**config.mk**
```make
export PLATFORM = asap7
export DESIGN_NAME = pcs_receive_flat
export DESIGN_NICKNAME = d
export VERILOG_FILES = /design/src/rtl/pcs_rx_pkg.sv /design/src/rtl/pcs_receive_if.sv /design/src/rtl/pcs_10b8b_decode.sv /design/src/rtl/pcs_receive.sv /design/src/flat_wrapper.sv
export SDC_FILE = /design/constraint.sdc
export NUM_CORES = 1
export LEC_CHECK = 0
export BUFFER_PORTS_ARGS = -buffer_cell BUFx2_ASAP7_75t_R
export CAP_MARGIN = 5
export CORE_UTILIZATION = 59
export CORNER = TC
export CTS_CLUSTER_DIAMETER = 20
export CTS_CLUSTER_SIZE = 28
export DETAILED_ROUTE_END_ITERATION = 12
export PLACE_DENSITY = 0.86
export SETUP_SLACK_MARGIN = 2.0
export SLEW_MARGIN = 20
export SYNTH_ARGS = -nofsm -noshare
export SYNTH_HDL_FRONTEND = slang
export SYNTH_SLANG_ARGS = --single-unit
```
**constraint.sdc**
```tcl
# times in ps, capacitances in fF
create_clock -name clk -period 340 [get_ports clk]
set_input_delay 0 -clock clk [delete_from_list [all_inputs] [get_ports clk]]
set_output_delay 0 -clock clk [all_outputs]
set_load 5 [all_outputs]
```
**src/rtl/pcs_rx_pkg.sv**
```systemverilog
`default_nettype none
// ============================================================================
//  Module      : pcs_rx_pkg
//  Description : Shared definitions for the 1000BASE-X PCS receive path.
//                Holds the special code-group encodings (both running
//                disparities), the receive state encoding and the fixed
//                GMII octets the receive state machine emits.
//  Ports       : none (package)
//  Revision    : 1.0 - initial release
// ============================================================================
package pcs_rx_pkg;

   // One ten-bit code-group, bits [9:4] = abcdei, [3:0] = fghj.
   typedef logic [9:0] code_group_t;

   // Special code-groups, RD- and RD+ columns.
   localparam code_group_t K28_5_RDN = 10'b0011111010;   // comma
   localparam code_group_t K28_5_RDP = 10'b1100000101;
   localparam code_group_t K27_7_RDN = 10'b1101101000;   // /S/
   localparam code_group_t K27_7_RDP = 10'b0010010111;
   localparam code_group_t K29_7_RDN = 10'b1011101000;   // /T/
   localparam code_group_t K29_7_RDP = 10'b0100010111;
   localparam code_group_t K23_7_RDN = 10'b1110101000;   // /R/
   localparam code_group_t K23_7_RDP = 10'b0001010111;

   // Octets of the data code-groups that complete an /I1/ or /I2/ ordered set.
   localparam logic [7:0] OCTET_D16_2 = 8'h50;
   localparam logic [7:0] OCTET_D5_6  = 8'hC5;

   // Fixed octets placed on rxd.
   localparam logic [7:0] RXD_PREAMBLE      = 8'h55;
   localparam logic [7:0] RXD_FALSE_CARRIER = 8'h0E;

   typedef enum logic [2:0] {
      ST_LINK_FAILED   = 3'd0,
      ST_WAIT_FOR_K    = 3'd1,
      ST_RX_K          = 3'd2,
      ST_IDLE_D        = 3'd3,
      ST_FALSE_CARRIER = 3'd4,
      ST_RECEIVE       = 3'd5,
      ST_EARLY_END     = 3'd6,
      ST_TRI_RRI       = 3'd7
   } rx_state_t;

   // True when the code-group equals either disparity form of a special.
   function automatic logic match_either(input code_group_t code,
                                         input code_group_t rdn,
                                         input code_group_t rdp);
      return (code == rdn) || (code == rdp);
   endfunction

endpackage
`default_nettype wire

```
**src/rtl/pcs_receive_if.sv**
```systemverilog
`default_nettype none
// ============================================================================
//  Module      : pcs_receive_if
//  Description : Bundle between the synchronization stage / GMII side and the
//                PCS receive block.
//  Signals     : sync_status, rx_even, sudi  - aligned code-group stream
//                rxd, rx_dv, rx_er, receiving - decoded GMII receive side
//  Modports    : master - drives the code-group stream, observes GMII outputs
//                slave  - the PCS receive block
//  Revision    : 1.0 - initial release
// ============================================================================
interface pcs_receive_if;
   import pcs_rx_pkg::*;

   logic        sync_status;
   logic        rx_even;
   code_group_t sudi;
   logic [7:0]  rxd;
   logic        rx_dv;
   logic        rx_er;
   logic        receiving;

   modport master (
      output sync_status,
      output rx_even,
      output sudi,
      input  rxd,
      input  rx_dv,
      input  rx_er,
      input  receiving
   );

   modport slave (
      input  sync_status,
      input  rx_even,
      input  sudi,
      output rxd,
      output rx_dv,
      output rx_er,
      output receiving
   );

endinterface
`default_nettype wire

```
**src/rtl/pcs_10b8b_decode.sv**
```systemverilog
`default_nettype none
// ============================================================================
//  Module      : pcs_10b8b_decode
//  Description : Combinational, disparity-agnostic 10b/8b classifier. A
//                code-group is data when its 6b and 4b sub-blocks each match
//                either running-disparity column; the four recognised special
//                code-groups take precedence over the data lookup.
//  Ports       : code     in  10  aligned code-group (abcdei fghj)
//                octet    out 8   decoded HGF EDCBA value (valid with is_data)
//                is_data  out 1   valid data code-group
//                is_k285  out 1   K28.5
//                is_s     out 1   /S/ K27.7
//                is_t     out 1   /T/ K29.7
//                is_r     out 1   /R/ K23.7
//                invalid  out 1   neither data nor a recognised special
//  Revision    : 1.0 - initial release
// ============================================================================
module pcs_10b8b_decode
   import pcs_rx_pkg::*;
(
   input  code_group_t code,
   output logic [7:0]  octet,
   output logic        is_data,
   output logic        is_k285,
   output logic        is_s,
   output logic        is_t,
   output logic        is_r,
   output logic        invalid
);

   logic [4:0] edcba;
   logic [2:0] hgf;
   logic       six_ok;
   logic       four_ok;
   logic       special;

   // 6b/5b lookup; both disparity forms share one label line.
   always_comb begin
      six_ok = 1'b1;
      edcba  = 5'd0;
      case (code[9:4])
         6'b100111, 6'b011000: edcba = 5'd0;
         6'b011101, 6'b100010: edcba = 5'd1;
         6'b101101, 6'b010010: edcba = 5'd2;
         6'b110001:            edcba = 5'd3;
         6'b110101, 6'b001010: edcba = 5'd4;
         6'b101001:            edcba = 5'd5;
         6'b011001:            edcba = 5'd6;
         6'b111000, 6'b000111: edcba = 5'd7;
         6'b111001, 6'b000110: edcba = 5'd8;
         6'b100101:            edcba = 5'd9;
         6'b010101:            edcba = 5'd10;
         6'b110100:            edcba = 5'd11;
         6'b001101:            edcba = 5'd12;
         6'b101100:            edcba = 5'd13;
         6'b011100:            edcba = 5'd14;
         6'b010111, 6'b101000: edcba = 5'd15;
         6'b011011, 6'b100100: edcba = 5'd16;
         6'b100011:            edcba = 5'd17;
         6'b010011:            edcba = 5'd18;
         6'b110010:            edcba = 5'd19;
         6'b001011:            edcba = 5'd20;
         6'b101010:            edcba = 5'd21;
         6'b011010:            edcba = 5'd22;
         6'b111010, 6'b000101: edcba = 5'd23;
         6'b110011, 6'b001100: edcba = 5'd24;
         6'b100110:            edcba = 5'd25;
         6'b010110:            edcba = 5'd26;
         6'b110110, 6'b001001: edcba = 5'd27;
         6'b001110:            edcba = 5'd28;
         6'b101110, 6'b010001: edcba = 5'd29;
         6'b011110, 6'b100001: edcba = 5'd30;
         6'b101011, 6'b010100: edcba = 5'd31;
         default:              six_ok = 1'b0;
      endcase
   end

   // 4b/3b lookup; x.7 accepts both the primary and the alternate encoding.
   always_comb begin
      four_ok = 1'b1;
      hgf     = 3'd0;
      case (code[3:0])
         4'b1011, 4'b0100:                   hgf = 3'd0;
         4'b1001:                            hgf = 3'd1;
         4'b0101:                            hgf = 3'd2;
         4'b1100, 4'b0011:                   hgf = 3'd3;
         4'b1101, 4'b0010:                   hgf = 3'd4;
         4'b1010:                            hgf = 3'd5;
         4'b0110:                            hgf = 3'd6;
         4'b1110, 4'b0001, 4'b0111, 4'b1000: hgf = 3'd7;
         default:                            four_ok = 1'b0;
      endcase
   end

   always_comb begin
      is_k285 = match_either(code, K28_5_RDN, K28_5_RDP);
      is_s    = match_either(code, K27_7_RDN, K27_7_RDP);
      is_t    = match_either(code, K29_7_RDN, K29_7_RDP);
      is_r    = match_either(code, K23_7_RDN, K23_7_RDP);
      // Some specials (e.g. K27.7) also fit the alternate-x.7 data pattern,
      // so the special match masks the data result.
      special = is_k285 | is_s | is_t | is_r;
      is_data = six_ok & four_ok & ~special;
      invalid = ~special & ~is_data;
      octet   = {hgf, edcba};
   end

endmodule
`default_nettype wire

```
**src/rtl/pcs_receive.sv**
```systemverilog
`default_nettype none
// ============================================================================
//  Module      : pcs_receive
//  Description : 1000BASE-X PCS receive state machine. Classifies each
//                aligned code-group and produces registered GMII receive
//                signals one clock after the code-group is sampled.
//  Ports       : clk    in   rising-edge clock
//                reset  in   synchronous active-low reset
//                rx     slave modport of pcs_receive_if
//                       (sync_status, rx_even, sudi in;
//                        rxd, rx_dv, rx_er, receiving out)
//  Revision    : 1.0 - initial release
// ============================================================================
module pcs_receive
   import pcs_rx_pkg::*;
(
   input  logic         clk,
   input  logic         reset,
   pcs_receive_if.slave rx
);

   rx_state_t  state;
   logic [7:0] rxd_reg;
   logic       rx_dv_reg;
   logic       rx_er_reg;
   logic       receiving_reg;

   logic [7:0] dec_octet;
   logic       dec_data;
   logic       dec_k285;
   logic       dec_s;
   logic       dec_t;
   logic       dec_r;
   logic       dec_invalid;

   logic       k_even;
   logic       idle_data;
   logic       code_error;

   pcs_10b8b_decode u_decode (
      .code    (rx.sudi),
      .octet   (dec_octet),
      .is_data (dec_data),
      .is_k285 (dec_k285),
      .is_s    (dec_s),
      .is_t    (dec_t),
      .is_r    (dec_r),
      .invalid (dec_invalid)
   );

   // Commas only count for alignment on even code-group positions.
   assign k_even     = dec_k285 & rx.rx_even;
   // Second code-group of an /I1/ or /I2/ ordered set.
   assign idle_data  = dec_data & ((dec_octet == OCTET_D16_2) || (dec_octet == OCTET_D5_6));
   // Inside a packet, a stray /S/ or /R/ is treated like a corrupted code-group.
   assign code_error = dec_invalid | dec_s | dec_r;

   always_ff @(posedge clk) begin
      if (!reset) begin
         state         <= ST_LINK_FAILED;
         rxd_reg       <= 8'h00;
         rx_dv_reg     <= 1'b0;
         rx_er_reg     <= 1'b0;
         receiving_reg <= 1'b0;
      end else if (!rx.sync_status) begin
         // Loss of sync flags an error only when it cuts a packet short;
         // receiving then drops, so the flag lasts a single cycle.
         state         <= ST_LINK_FAILED;
         rxd_reg       <= 8'h00;
         rx_dv_reg     <= 1'b0;
         rx_er_reg     <= receiving_reg;
         receiving_reg <= 1'b0;
      end else begin
         rxd_reg       <= 8'h00;
         rx_dv_reg     <= 1'b0;
         rx_er_reg     <= 1'b0;
         receiving_reg <= 1'b0;
         case (state)
            ST_LINK_FAILED: begin
               state <= ST_WAIT_FOR_K;
            end
            ST_WAIT_FOR_K: begin
               if (k_even) state <= ST_RX_K;
            end
            ST_RX_K: begin
               state <= idle_data ? ST_IDLE_D : ST_WAIT_FOR_K;
            end
            ST_IDLE_D: begin
               if (k_even) begin
                  state <= ST_RX_K;
               end else if (dec_s) begin
                  state         <= ST_RECEIVE;
                  rxd_reg       <= RXD_PREAMBLE;
                  rx_dv_reg     <= 1'b1;
                  receiving_reg <= 1'b1;
               end else begin
                  state     <= ST_FALSE_CARRIER;
                  rxd_reg   <= RXD_FALSE_CARRIER;
                  rx_er_reg <= 1'b1;
               end
            end
            ST_FALSE_CARRIER: begin
               if (k_even) begin
                  state <= ST_RX_K;
               end else begin
                  rxd_reg   <= RXD_FALSE_CARRIER;
                  rx_er_reg <= 1'b1;
               end
            end
            ST_RECEIVE: begin
               if (dec_t) begin
                  state <= ST_TRI_RRI;
               end else if (dec_k285) begin
                  state     <= ST_EARLY_END;
                  rx_er_reg <= 1'b1;
               end else if (code_error) begin
                  rx_dv_reg     <= 1'b1;
                  rx_er_reg     <= 1'b1;
                  receiving_reg <= 1'b1;
               end else begin
                  rxd_reg       <= dec_octet;
                  rx_dv_reg     <= 1'b1;
                  receiving_reg <= 1'b1;
               end
            end
            ST_EARLY_END: begin
               // The code-group seen here is not examined.
               state <= ST_RX_K;
            end
            ST_TRI_RRI: begin
               if (dec_r) begin
                  state <= ST_TRI_RRI;
               end else if (k_even) begin
                  state <= ST_RX_K;
               end else begin
                  state <= ST_WAIT_FOR_K;
               end
            end
            default: begin
               state <= ST_LINK_FAILED;
            end
         endcase
      end
   end

   assign rx.rxd       = rxd_reg;
   assign rx.rx_dv     = rx_dv_reg;
   assign rx.rx_er     = rx_er_reg;
   assign rx.receiving = receiving_reg;

endmodule
`default_nettype wire

```
**src/flat_wrapper.sv**
```systemverilog
// flat-port wrapper written by rule: the top's interface ports become plain ports
module pcs_receive_flat import pcs_rx_pkg::*;
  (clk, reset, rx_sync_status, rx_rx_even, rx_sudi, rx_rxd, rx_rx_dv, rx_rx_er, rx_receiving);
  pcs_receive_if rx_i ();
  input  logic clk;
  input  logic reset;
  input wire logic [$bits(rx_i.sync_status)-1:0] rx_sync_status;
  input wire logic [$bits(rx_i.rx_even)-1:0] rx_rx_even;
  input wire logic [$bits(rx_i.sudi)-1:0] rx_sudi;
  output wire logic [$bits(rx_i.rxd)-1:0] rx_rxd;
  output wire logic [$bits(rx_i.rx_dv)-1:0] rx_rx_dv;
  output wire logic [$bits(rx_i.rx_er)-1:0] rx_rx_er;
  output wire logic [$bits(rx_i.receiving)-1:0] rx_receiving;
  assign rx_i.sync_status = rx_sync_status;
  assign rx_i.rx_even = rx_rx_even;
  assign rx_i.sudi = rx_sudi;
  assign rx_rxd = rx_i.rxd;
  assign rx_rx_dv = rx_i.rx_dv;
  assign rx_rx_er = rx_i.rx_er;
  assign rx_receiving = rx_i.receiving;
  pcs_receive u_core (.clk(clk), .reset(reset), .rx(rx_i));
endmodule
```
==> impl_metrics.py, run 1 <==
metrics = {
    "outcome": {
        "run_status": "complete, no violations",
    },
    "final_layout": {
        "n_antenna_cell": 0,
        "final_cell_mix": "BUFx2_ASAP7_75t_R, AO21x1_ASAP7_75t_R, INVx1_ASAP7_75t_R, NAND2x1_ASAP7_75t_R, AND2x2_ASAP7_75t_R",
        "layout-drive-gt1-share_pct": 39.0,
        "flow.area_growth_from_synthesis_pct": 9.16,
        "layout.filler_cells": 255,
        "final_net_count": 279,
        "largest_reg_flops": 8,
        "layout_commonest_cell": "BUFx2_ASAP7_75t_R",
    },
    "clock_network": {
        "worst_setup_hold_path_clk_slew_ps": 23,
        "cts_max_path_buffers": 2,
        "clkSinkCount": 13,
        "tritoncts": "done",
        "cts_made_buffers": 3,
        "clock_network_latency_to_the_later_pin_of_the_worst_skew_pair_ps": 41,
        "cts.htree.levels": 1,
        "post_cts_resized": 0,
        "root_buffer": "BUFx2_ASAP7_75t_R",
    },
    "grt": {
        "globalRoute.totalOverflow": 0,
        "grt_pass1_wl_um": 913,
        "vias_in_the_first_global_route": 2083,
        "pin_count_of_the_biggest_net_entering_global_routing": 20,
        "globalRouteTotalUtil_pct": 8.98,
    },
    "synth": {
        "ys.flop_type": "DFFHQNx1_ASAP7_75t_R",
        "async_reset_ff_share_pct": 0,
        "post_synth_instance_area_um2": 26.6,
        "syn_avg_cell_area_um2": 0.108,
        "ys_warn_count": 1,
        "syn-instance-count": 246,
        "synth_seq_area_share_pct": 14.3,
        "synth.lib_cells_used.distinct": 37,
        "synth.ff_latch_count": 13,
        "synthesis.nets": 260,
    },
    "power_and_ir_drop": {
        "switchingPower_w": 0.0000448,
        "power_report.internal_total_w": 0.0000831,
        "clockPowerShare_pct": 20.1,
        "power.density_nw_per_um2": 4410,
        "power_switching_share_pct": 35.0,
        "ir_drop_mv": 0.717,
        "total_power_w": 0.000128,
        "cellLeakagePower_nw": 24.2,
        "pwr-share-seq_pct": 35.9,
        "comb_power_share_pct": 44.0,
    },
    "setup_path": {
        "timing.critical_path.arrival_ps": 302,
        "critPathMostFrequentCell": "AND2x2_ASAP7_75t_R",
        "timing.critical_path.slowest_cell_delay_ps": 81,
        "crit_path_end_kind": "flop",
        "setup_cp_type": "flop to flop",
        "critPathLaunchType": "flop",
        "crit_path_cell_trace": "NOR2x1 > AND2x2 > AO21x1 > AND2x2 > AND4x2 > OA211x2",
        "critical-path-slowest-cell": "DFFHQNx1_ASAP7_75t_R",
        "critical_path_required_ps": 373,
        "critPathMaxFanout": 8,
    },
    "detailed_routing": {
        "routed-via-count": 2348,
        "avgRoutedWirePerCell_um": 1.75,
        "post_drt_via_cell_ratio": 7.53,
        "drtAntennaViolNets": 0,
        "totalWireLength_um": 547,
        "drcViolationCount": 0,
        "number_of_search_and_repair_iterations_in_the_first_detailed_routing_pass": 2,
        "drt_first_iter_violations": 49,
    },
    "floorplanning": {
        "pin_count": 25,
        "die_w_um": 8.71,
        "placeableCoreArea_um2": 43.0,
        "die-height_um": 8.71,
        "design.die.area_um2": 75.9,
        "start_util_pct": 61.8,
        "rows": 24,
    },
    "sta": {
        "tns_ps": 0,
        "finalCriticalPeriod_ps": 269,
        "finalSetupViolCount": 0,
        "worst_pin_slew_ps": 79.0,
        "report.final.hold_viol_count": 0,
        "rsz0062_at_grt": "no",
        "max-slew-margin-rel_pct": 75.3,
        "finalClockSkew_ps": 3.29,
        "final_min_period_over_clock_period_pct": 79.2,
        "achievable-frequency_mhz": 3720,
        "report.final.slew_viol_count": 0,
        "hold_slack_ps": 5.26,
    },
    "run": {
        "maxCapViolations": 0,
    },
    "placed_design": {
        "routabilityCongestion": 0.500,
        "detailedPlacementHpwl_um": 417,
        "portBuffers": 24,
    },
    "hold_path": {
        "min_path_type": "input port to flop",
    },
}
final cells by class:
| type | instances | area (µm²) | area share, % |
|---|---|---|---|
| multi-input cells | 188 | 19.8 | 68.1 |
| flip-flops and latches | 13 | 3.79 | 13.1 |
| repair buffers | 35 | 2.65 | 9.15 |
| well taps | 48 | 1.40 | 4.82 |
| inverters | 24 | 1.11 | 3.82 |
| clock buffers | 4 | 0.292 | 1.01 |
stage by stage:
stage	cells	utilization, %	setup slack [ps]	cell area (µm²)
final	312	67.4	70.9	29.0
after global placement	304	66.1	37.3	28.4
after global routing	312	67.4	63.3	29.0
after floorplan	246	-	83.5	26.6
after detailed placement	304	66.1	33.8	28.4
after CTS	312	67.4	71.4	29.0
per-layer routing:
layer  vias to the layer above  wire length, µm  global-route usage [%]
M1                         926                -                       -
M2                        1230              193                    19.8
M3                         178              276                    19.0
M4                          14               65                    1.57
M5                           0               12                    2.60
M6                           0                0                       0
M7                           -                0                       0
cell families after synthesis:
family          synth area share, %
buf+inv                        11.4
compound gates                 35.5
xor+xnor                       4.22
flops                          14.3
simple gates                   34.6
Yosys cell counts, types with 5 or more instances:
cell | instances | area (µm²)
AND3x1_ASAP7_75t_R | 12 | 1.05
AND2x2_ASAP7_75t_R | 18 | 1.57
BUFx2_ASAP7_75t_R | 13 | 0.948
NAND2x1_ASAP7_75t_R | 19 | 1.66
OA211x2_ASAP7_75t_R | 13 | 1.52
OA21x2_ASAP7_75t_R | 9 | 0.919
AO21x1_ASAP7_75t_R | 29 | 2.54
XNOR2x2_ASAP7_75t_R | 5 | 0.802
AO32x1_ASAP7_75t_R | 8 | 0.933
OR3x1_ASAP7_75t_R | 7 | 0.612
NOR2x1_ASAP7_75t_R | 13 | 1.14
DFFHQNx1_ASAP7_75t_R | 13 | 3.79
OR4x1_ASAP7_75t_R | 11 | 1.12
OR2x2_ASAP7_75t_R | 6 | 0.525
AO221x1_ASAP7_75t_R | 5 | 0.729
INVx1_ASAP7_75t_R | 20 | 0.875
path summary, 6_finish.rpt:
check	start	endpoint	slack, ps	cells past startpoint
setup / recovery	u_core.state[0]	u_core.rx.rxd[5]	71	6
hold / removal	rx_sudi[1]	u_core.rx.rxd[5]	5	2
setup reg to reg	u_core.state[0]	u_core.rx.rxd[5]	71	6
hold reg to reg	u_core.rx.receiving	u_core.rx.rx_er	80	3
worst max-delay path, delay by kind of cell, from the launching register on:
| kind | cells | cell delay [ps] |
|---|---|---|
| AO/OA/AOI/OAI | 2 | 50 |
| flip-flops | 1 | 81 |
| AND/OR/NAND/NOR | 4 | 127 |
timing repair:
action	in CTS	in global routing
hold buffers	4	0
hold endpoints to repair	3	0
setup buffers	0	0
power by group through the flow:
| stage | sequential [W] | combinational [W] | clock (W) |
|---|---|---|---|
| after CTS | 0.0000459 | 0.0000557 | 0.0000261 |
| final | 0.0000459 | 0.0000562 | 0.0000257 |
| after floorplan | 0.0000473 | 0.0000500 | 0 |
| after detailed placement | 0.0000478 | 0.0000548 | 0 |
| after global routing | 0.0000459 | 0.0000585 | 0.0000272 |
| after global placement | 0.0000478 | 0.0000545 | 0 |
Power figures use the tool's default switching activity.
==> inputs of run 2 (changes only) <==
- clock period: 340 -> 270 ps (I/O delays scaled with it)
==> impl_metrics.py, run 2 (synthesis results as in run 1) <==
metrics = {
    "grt": {
        "globalRouteTotalUtil_pct": 8.94,
        "pin_count_of_the_biggest_net_entering_global_routing": 15,
        "grt_pass1_wl_um": 905,
        "globalRoute.totalOverflow": 0,
        "vias_in_the_first_global_route": 2034,
    },
    "detailed_routing": {
        "number_of_search_and_repair_iterations_in_the_first_detailed_routing_pass": 4,
        "totalWireLength_um": 564,
        "drt_first_iter_violations": 69,
        "post_drt_via_cell_ratio": 7.09,
        "drcViolationCount": 0,
        "routed-via-count": 2405,
        "avgRoutedWirePerCell_um": 1.66,
        "drtAntennaViolNets": 0,
    },
    "setup_path": {
        "critPathMaxFanout": 8,
        "critical_path_required_ps": 300,
        "reg2reg_slack_ps": 17,
        "crit_path_end_kind": "flop",
        "critPathLaunchType": "flop",
        "timing.critical_path.arrival_ps": 283,
        "setup_cp_type": "flop to flop",
    },
    "final_layout": {
        "n_antenna_cell": 0,
        "layout.filler_cells": 224,
        "multi_input_comb_area_um2": 19.8,
        "largest_reg_flops": 8,
        "layout_commonest_cell": "BUFx2_ASAP7_75t_R",
        "flow.area_growth_from_synthesis_pct": 18.9,
        "sequential_cell_area_um2": 3.79,
        "final_cell_mix": "BUFx2_ASAP7_75t_R, BUFx3_ASAP7_75t_R, AO21x1_ASAP7_75t_R, INVx1_ASAP7_75t_R, NAND2x1_ASAP7_75t_R",
        "layout-drive-gt1-share_pct": 44.7,
        "instances_no_fill": 339,
        "final_net_count": 306,
        "share_of_the_core_filled_with_cells_in_the_final_layout_pct": 73.4,
    },
    "placed_design": {
        "portBuffers": 24,
        "detailedPlacementHpwl_um": 451,
        "place.detailed.instances": 331,
        "routabilityCongestion": 0.515,
    },
    "run": {
        "maxCapViolations": 0,
    },
    "clock_network": {
        "clkSinkCount": 13,
        "cts.htree.levels": 1,
        "clock_network_latency_to_the_later_pin_of_the_worst_skew_pair_ps": 41,
        "root_buffer": "BUFx2_ASAP7_75t_R",
        "cts_hold_buf": 4,
        "tritoncts": "done",
        "postCtsSetupRepairBufs": 0,
        "worst_setup_hold_path_clk_slew_ps": 23,
        "cts_max_path_buffers": 2,
        "post_cts_resized": 0,
        "cts_made_buffers": 3,
    },
    "sta": {
        "finalClockSkew_ps": 2.85,
        "finalSetupViolCount": 0,
        "max-slew-margin-rel_pct": 81.9,
        "report.final.slew_viol_count": 0,
        "achievable-frequency_mhz": 3950,
        "final_min_period_over_clock_period_pct": 93.7,
        "finalCriticalPeriod_ps": 253,
        "worst_pin_slew_ps": 58.0,
        "report.final.hold_viol_count": 0,
        "rsz0062_at_grt": "no",
    },
    "outcome": {
        "run_status": "complete, no violations",
    },
    "power_and_ir_drop": {
        "total_power_w": 0.000169,
        "pwr-share-seq_pct": 34.0,
        "power_switching_share_pct": 34.3,
        "ir_drop_mv": 1.24,
        "switchingPower_w": 0.0000580,
        "power_report.internal_total_w": 0.000111,
        "cellLeakagePower_nw": 28.5,
        "clockPowerShare_pct": 19.0,
        "power.density_nw_per_um2": 5350,
        "comb_power_share_pct": 47.0,
    },
    "floorplanning": {
        "rows": 24,
        "die_w_um": 8.71,
        "placeableCoreArea_um2": 43.0,
        "design.die.area_um2": 75.9,
        "pin_count": 25,
        "start_util_pct": 61.8,
        "die-height_um": 8.71,
    },
    "hold_path": {
        "min_path_type": "input port to flop",
    },
}
==> run 2: cell types whose count changed in the layout (fill, tap and decap cells not counted), sizes merged <==
cell	change
BUF	+27
==> run 2: layout make-up <==
| class | count | share of cell area, % |
|---|---|---|
| clock buffers | 4 | 0.923 |
| inverters | 24 | 3.51 |
| multi-input cells | 188 | 62.5 |
| flip-flops and latches | 13 | 12.0 |
| well taps | 48 | 4.43 |
| repair buffers | 62 | 16.6 |
==> run 2: worst max-delay path: stages (launching register included) <==
cell and delay (ps):
DFFHQNx1_ASAP7_75t_R 74, NOR2x1_ASAP7_75t_R 21, AND2x2_ASAP7_75t_R 28, AO21x1_ASAP7_75t_R 17, AND2x2_ASAP7_75t_R 23, AND4x2_ASAP7_75t_R 46, OA211x2_ASAP7_75t_R 32
==> run 2: power groups by stage <==
stage / registers, W / clock network [W] / logic (W)
4_1_cts: 0.0000575 / 0.0000325 / 0.0000786
6_report: 0.0000576 / 0.0000321 / 0.0000794
3_5_place_dp: 0.0000599 / 0 / 0.0000775
2_1_floorplan: 0.0000595 / 0 / 0.0000630
3_3_place_gp: 0.0000599 / 0 / 0.0000767
5_1_grt: 0.0000575 / 0.0000334 / 0.0000820
==> run 2: worst paths after layout <==
kind                                     startpoint               end  depth (start not counted)
worst max-delay path                u_core.state[1]  u_core.rx.rxd[5]                          6
worst min-delay path                     rx_rx_even   u_core.state[2]                          4
worst max register to register      u_core.state[1]  u_core.rx.rxd[5]                          6
worst min register to register  u_core.rx.receiving   u_core.rx.rx_er                          3
==> run 2: per-layer routing <==
metal	part of all wire (%)	GRT usage, %	wire (µm)	vias to the layer above
M4	9.9	1.94	56	10
M3	51	19.1	288	156
M6	0	0	0	0
M5	1.4	1.70	8	0
M2	37	20.0	210	1259
M7	0	0	0	-
M1	-	-	-	980
==> run 2: metrics by stage <==
step           TNS (ps)  worst slack (ps)  instance area [µm²]  hold slack (ps)
3_5_place_dp      -5.05             -4.16                 31.0             30.3
6_report              0              17.1                 31.6             9.86
4_1_cts               0              19.3                 31.6             8.70
2_1_floorplan         0              13.5                 26.6             7.38
3_3_place_gp      -1.09             -1.09                 31.0             30.2
5_1_grt               0              11.3                 31.6             10.1
==> inputs of run 3 (changes only) <==
==> constraint.sdc (replaced) <==
# times in ps, capacitances in fF
create_clock -name clk -period 270 [get_ports clk]
set_input_delay 13.5 -clock clk [delete_from_list [all_inputs] [get_ports clk]]
set_output_delay 13.5 -clock clk [all_outputs]
set_load 1 [all_outputs]
==> impl_metrics.py, run 3 (synthesis results as in run 1) <==
metrics = {
    "detailed_routing": {
        "drcViolationCount": 0,
        "avgRoutedWirePerCell_um": 1.64,
        "post_drt_via_cell_ratio": 7.07,
        "number_of_search_and_repair_iterations_in_the_first_detailed_routing_pass": 4,
        "drtAntennaViolNets": 0,
        "totalWireLength_um": 577,
        "routed-via-count": 2487,
        "drt_first_iter_violations": 61,
    },
    "sta": {
        "worst_pin_slew_ps": 74.8,
        "max-slew-margin-rel_pct": 76.6,
        "finalClockSkew_ps": 3.43,
        "finalSetupViolCount": 0,
        "achievable-frequency_mhz": 3890,
        "tns_ps": 0,
        "finalCriticalPeriod_ps": 257,
        "worst_slack_ps": 13.2,
        "report.final.hold_viol_count": 0,
        "final_min_period_over_clock_period_pct": 95.1,
        "rsz0062_at_grt": "no",
        "hold_slack_ps": 10.3,
        "report.final.slew_viol_count": 0,
    },
    "floorplanning": {
        "start_util_pct": 61.8,
        "die-height_um": 8.71,
        "design.die.area_um2": 75.9,
        "placeableCoreArea_um2": 43.0,
        "rows": 24,
        "pin_count": 25,
        "die_w_um": 8.71,
    },
    "placed_design": {
        "routabilityCongestion": 0.504,
        "detailedPlacementHpwl_um": 476,
        "detailed_place.area_um2": 32.4,
        "dp_slack_ps": -11.7,
        "portBuffers": 24,
    },
    "run": {
        "maxCapViolations": 0,
    },
    "final_layout": {
        "final_cell_area_um2": 32.9,
        "layout-drive-gt1-share_pct": 47.0,
        "largest_reg_flops": 8,
        "flow.area_growth_from_synthesis_pct": 23.8,
        "layout_commonest_cell": "BUFx3_ASAP7_75t_R",
        "final_net_count": 319,
        "final_cell_mix": "BUFx3_ASAP7_75t_R, BUFx2_ASAP7_75t_R, AO21x1_ASAP7_75t_R, INVx1_ASAP7_75t_R, NAND2x1_ASAP7_75t_R",
        "n_antenna_cell": 0,
    },
    "clock_network": {
        "tritoncts": "done",
        "post_cts_resized": 0,
        "cts_made_buffers": 3,
        "cts.htree.levels": 1,
        "clkSinkCount": 13,
        "root_buffer": "BUFx2_ASAP7_75t_R",
        "clock_network_latency_to_the_later_pin_of_the_worst_skew_pair_ps": 43,
        "worst_setup_hold_path_clk_slew_ps": 25,
        "cts_max_path_buffers": 2,
    },
    "grt": {
        "globalRouteTotalUtil_pct": 9.56,
        "pin_count_of_the_biggest_net_entering_global_routing": 19,
        "vias_in_the_first_global_route": 2242,
        "globalRoute.totalOverflow": 0,
        "grt_pass1_wl_um": 971,
    },
    "setup_path": {
        "crit_path_end_kind": "flop",
        "timing.critical_path.arrival_ps": 289,
        "critPathLaunchType": "flop",
        "critPathMaxFanout": 8,
        "critical_path_required_ps": 302,
        "setup_cp_type": "flop to flop",
    },
    "hold_path": {
        "min_path_type": "input port to flop",
    },
    "power_and_ir_drop": {
        "power.density_nw_per_um2": 5340,
        "ir_drop_mv": 1.15,
        "total_power_w": 0.000176,
        "cellLeakagePower_nw": 30.0,
    },
    "outcome": {
        "run_status": "complete, no violations",
    },
}
[run 3: cell count changes in the layout (fill, tap and decap cells not counted), sizes merged]
cell	delta
BUF	+13
[run 3: worst paths after layout]
kind	slack [ps]	cells past startpoint	from	to
worst max-delay path	13	6	u_core.state[1]	u_core.rx.rxd[5]
worst min-delay path	10	4	rx_sync_status	u_core.rx.rx_er
worst max register to register	13	6	u_core.state[1]	u_core.rx.rxd[5]
worst min register to register	80	3	u_core.rx.receiving	u_core.rx.rx_er
[run 3: power by group]
| group | leakage [nW] | switching (W) | internal, W | total [W] |
|---|---|---|---|---|
| logic | 26.9 | 0.0000412 | 0.0000435 | 0.0000847 |
| registers | 2.85 | 0.000000399 | 0.0000570 | 0.0000574 |
| clock network | 0.273 | 0.0000185 | 0.0000150 | 0.0000335 |
| total | 30.0 | 0.0000601 | 0.000116 | 0.000176 |
[run 3: what timing repair did]
action / in CTS / in global routing
hold buffers: 2 / 0
setup buffers: 0 / 1
endpoints found under the hold margin: 1 / 0
endpoints found under the setup margin: 0 / 1
[run 3: final cells by class]
type,instances,area (µm²)
inverter,24,1.11
tap,48,1.40
multi-input combinational,188,19.8
clock buffer,4,0.292
timing repair buffer,75,6.53
fill,210,10.1
sequential,13,3.79
[run 3: worst max-delay path, cell delays in order (launching register included)]
cell,delay [ps]
DFFHQNx1_ASAP7_75t_R,70
NOR2x1_ASAP7_75t_R,25
AND2x2_ASAP7_75t_R,30
AO21x1_ASAP7_75t_R,17
AND2x2_ASAP7_75t_R,24
AND4x2_ASAP7_75t_R,47
OA211x2_ASAP7_75t_R,32
[run 3: routing by layer]
metal  GRT usage [%]  routed length, µm  vias to the layer above
M4              1.62                 58                       20
M6                 0                  0                        0
M2              20.4                204                     1284
M5              2.71                 15                        0
M1                 -                  -                     1006
M7                 0                  0                        -
M3              20.9                298                      177
[run 3: metrics by stage]
step | util, % | instances
2_1_floorplan | - | 246
5_1_grt | 76.4 | 352
6_report | 76.4 | 352
4_1_cts | 76.2 | 351
3_5_place_dp | 75.2 | 345
3_3_place_gp | 75.2 | 345
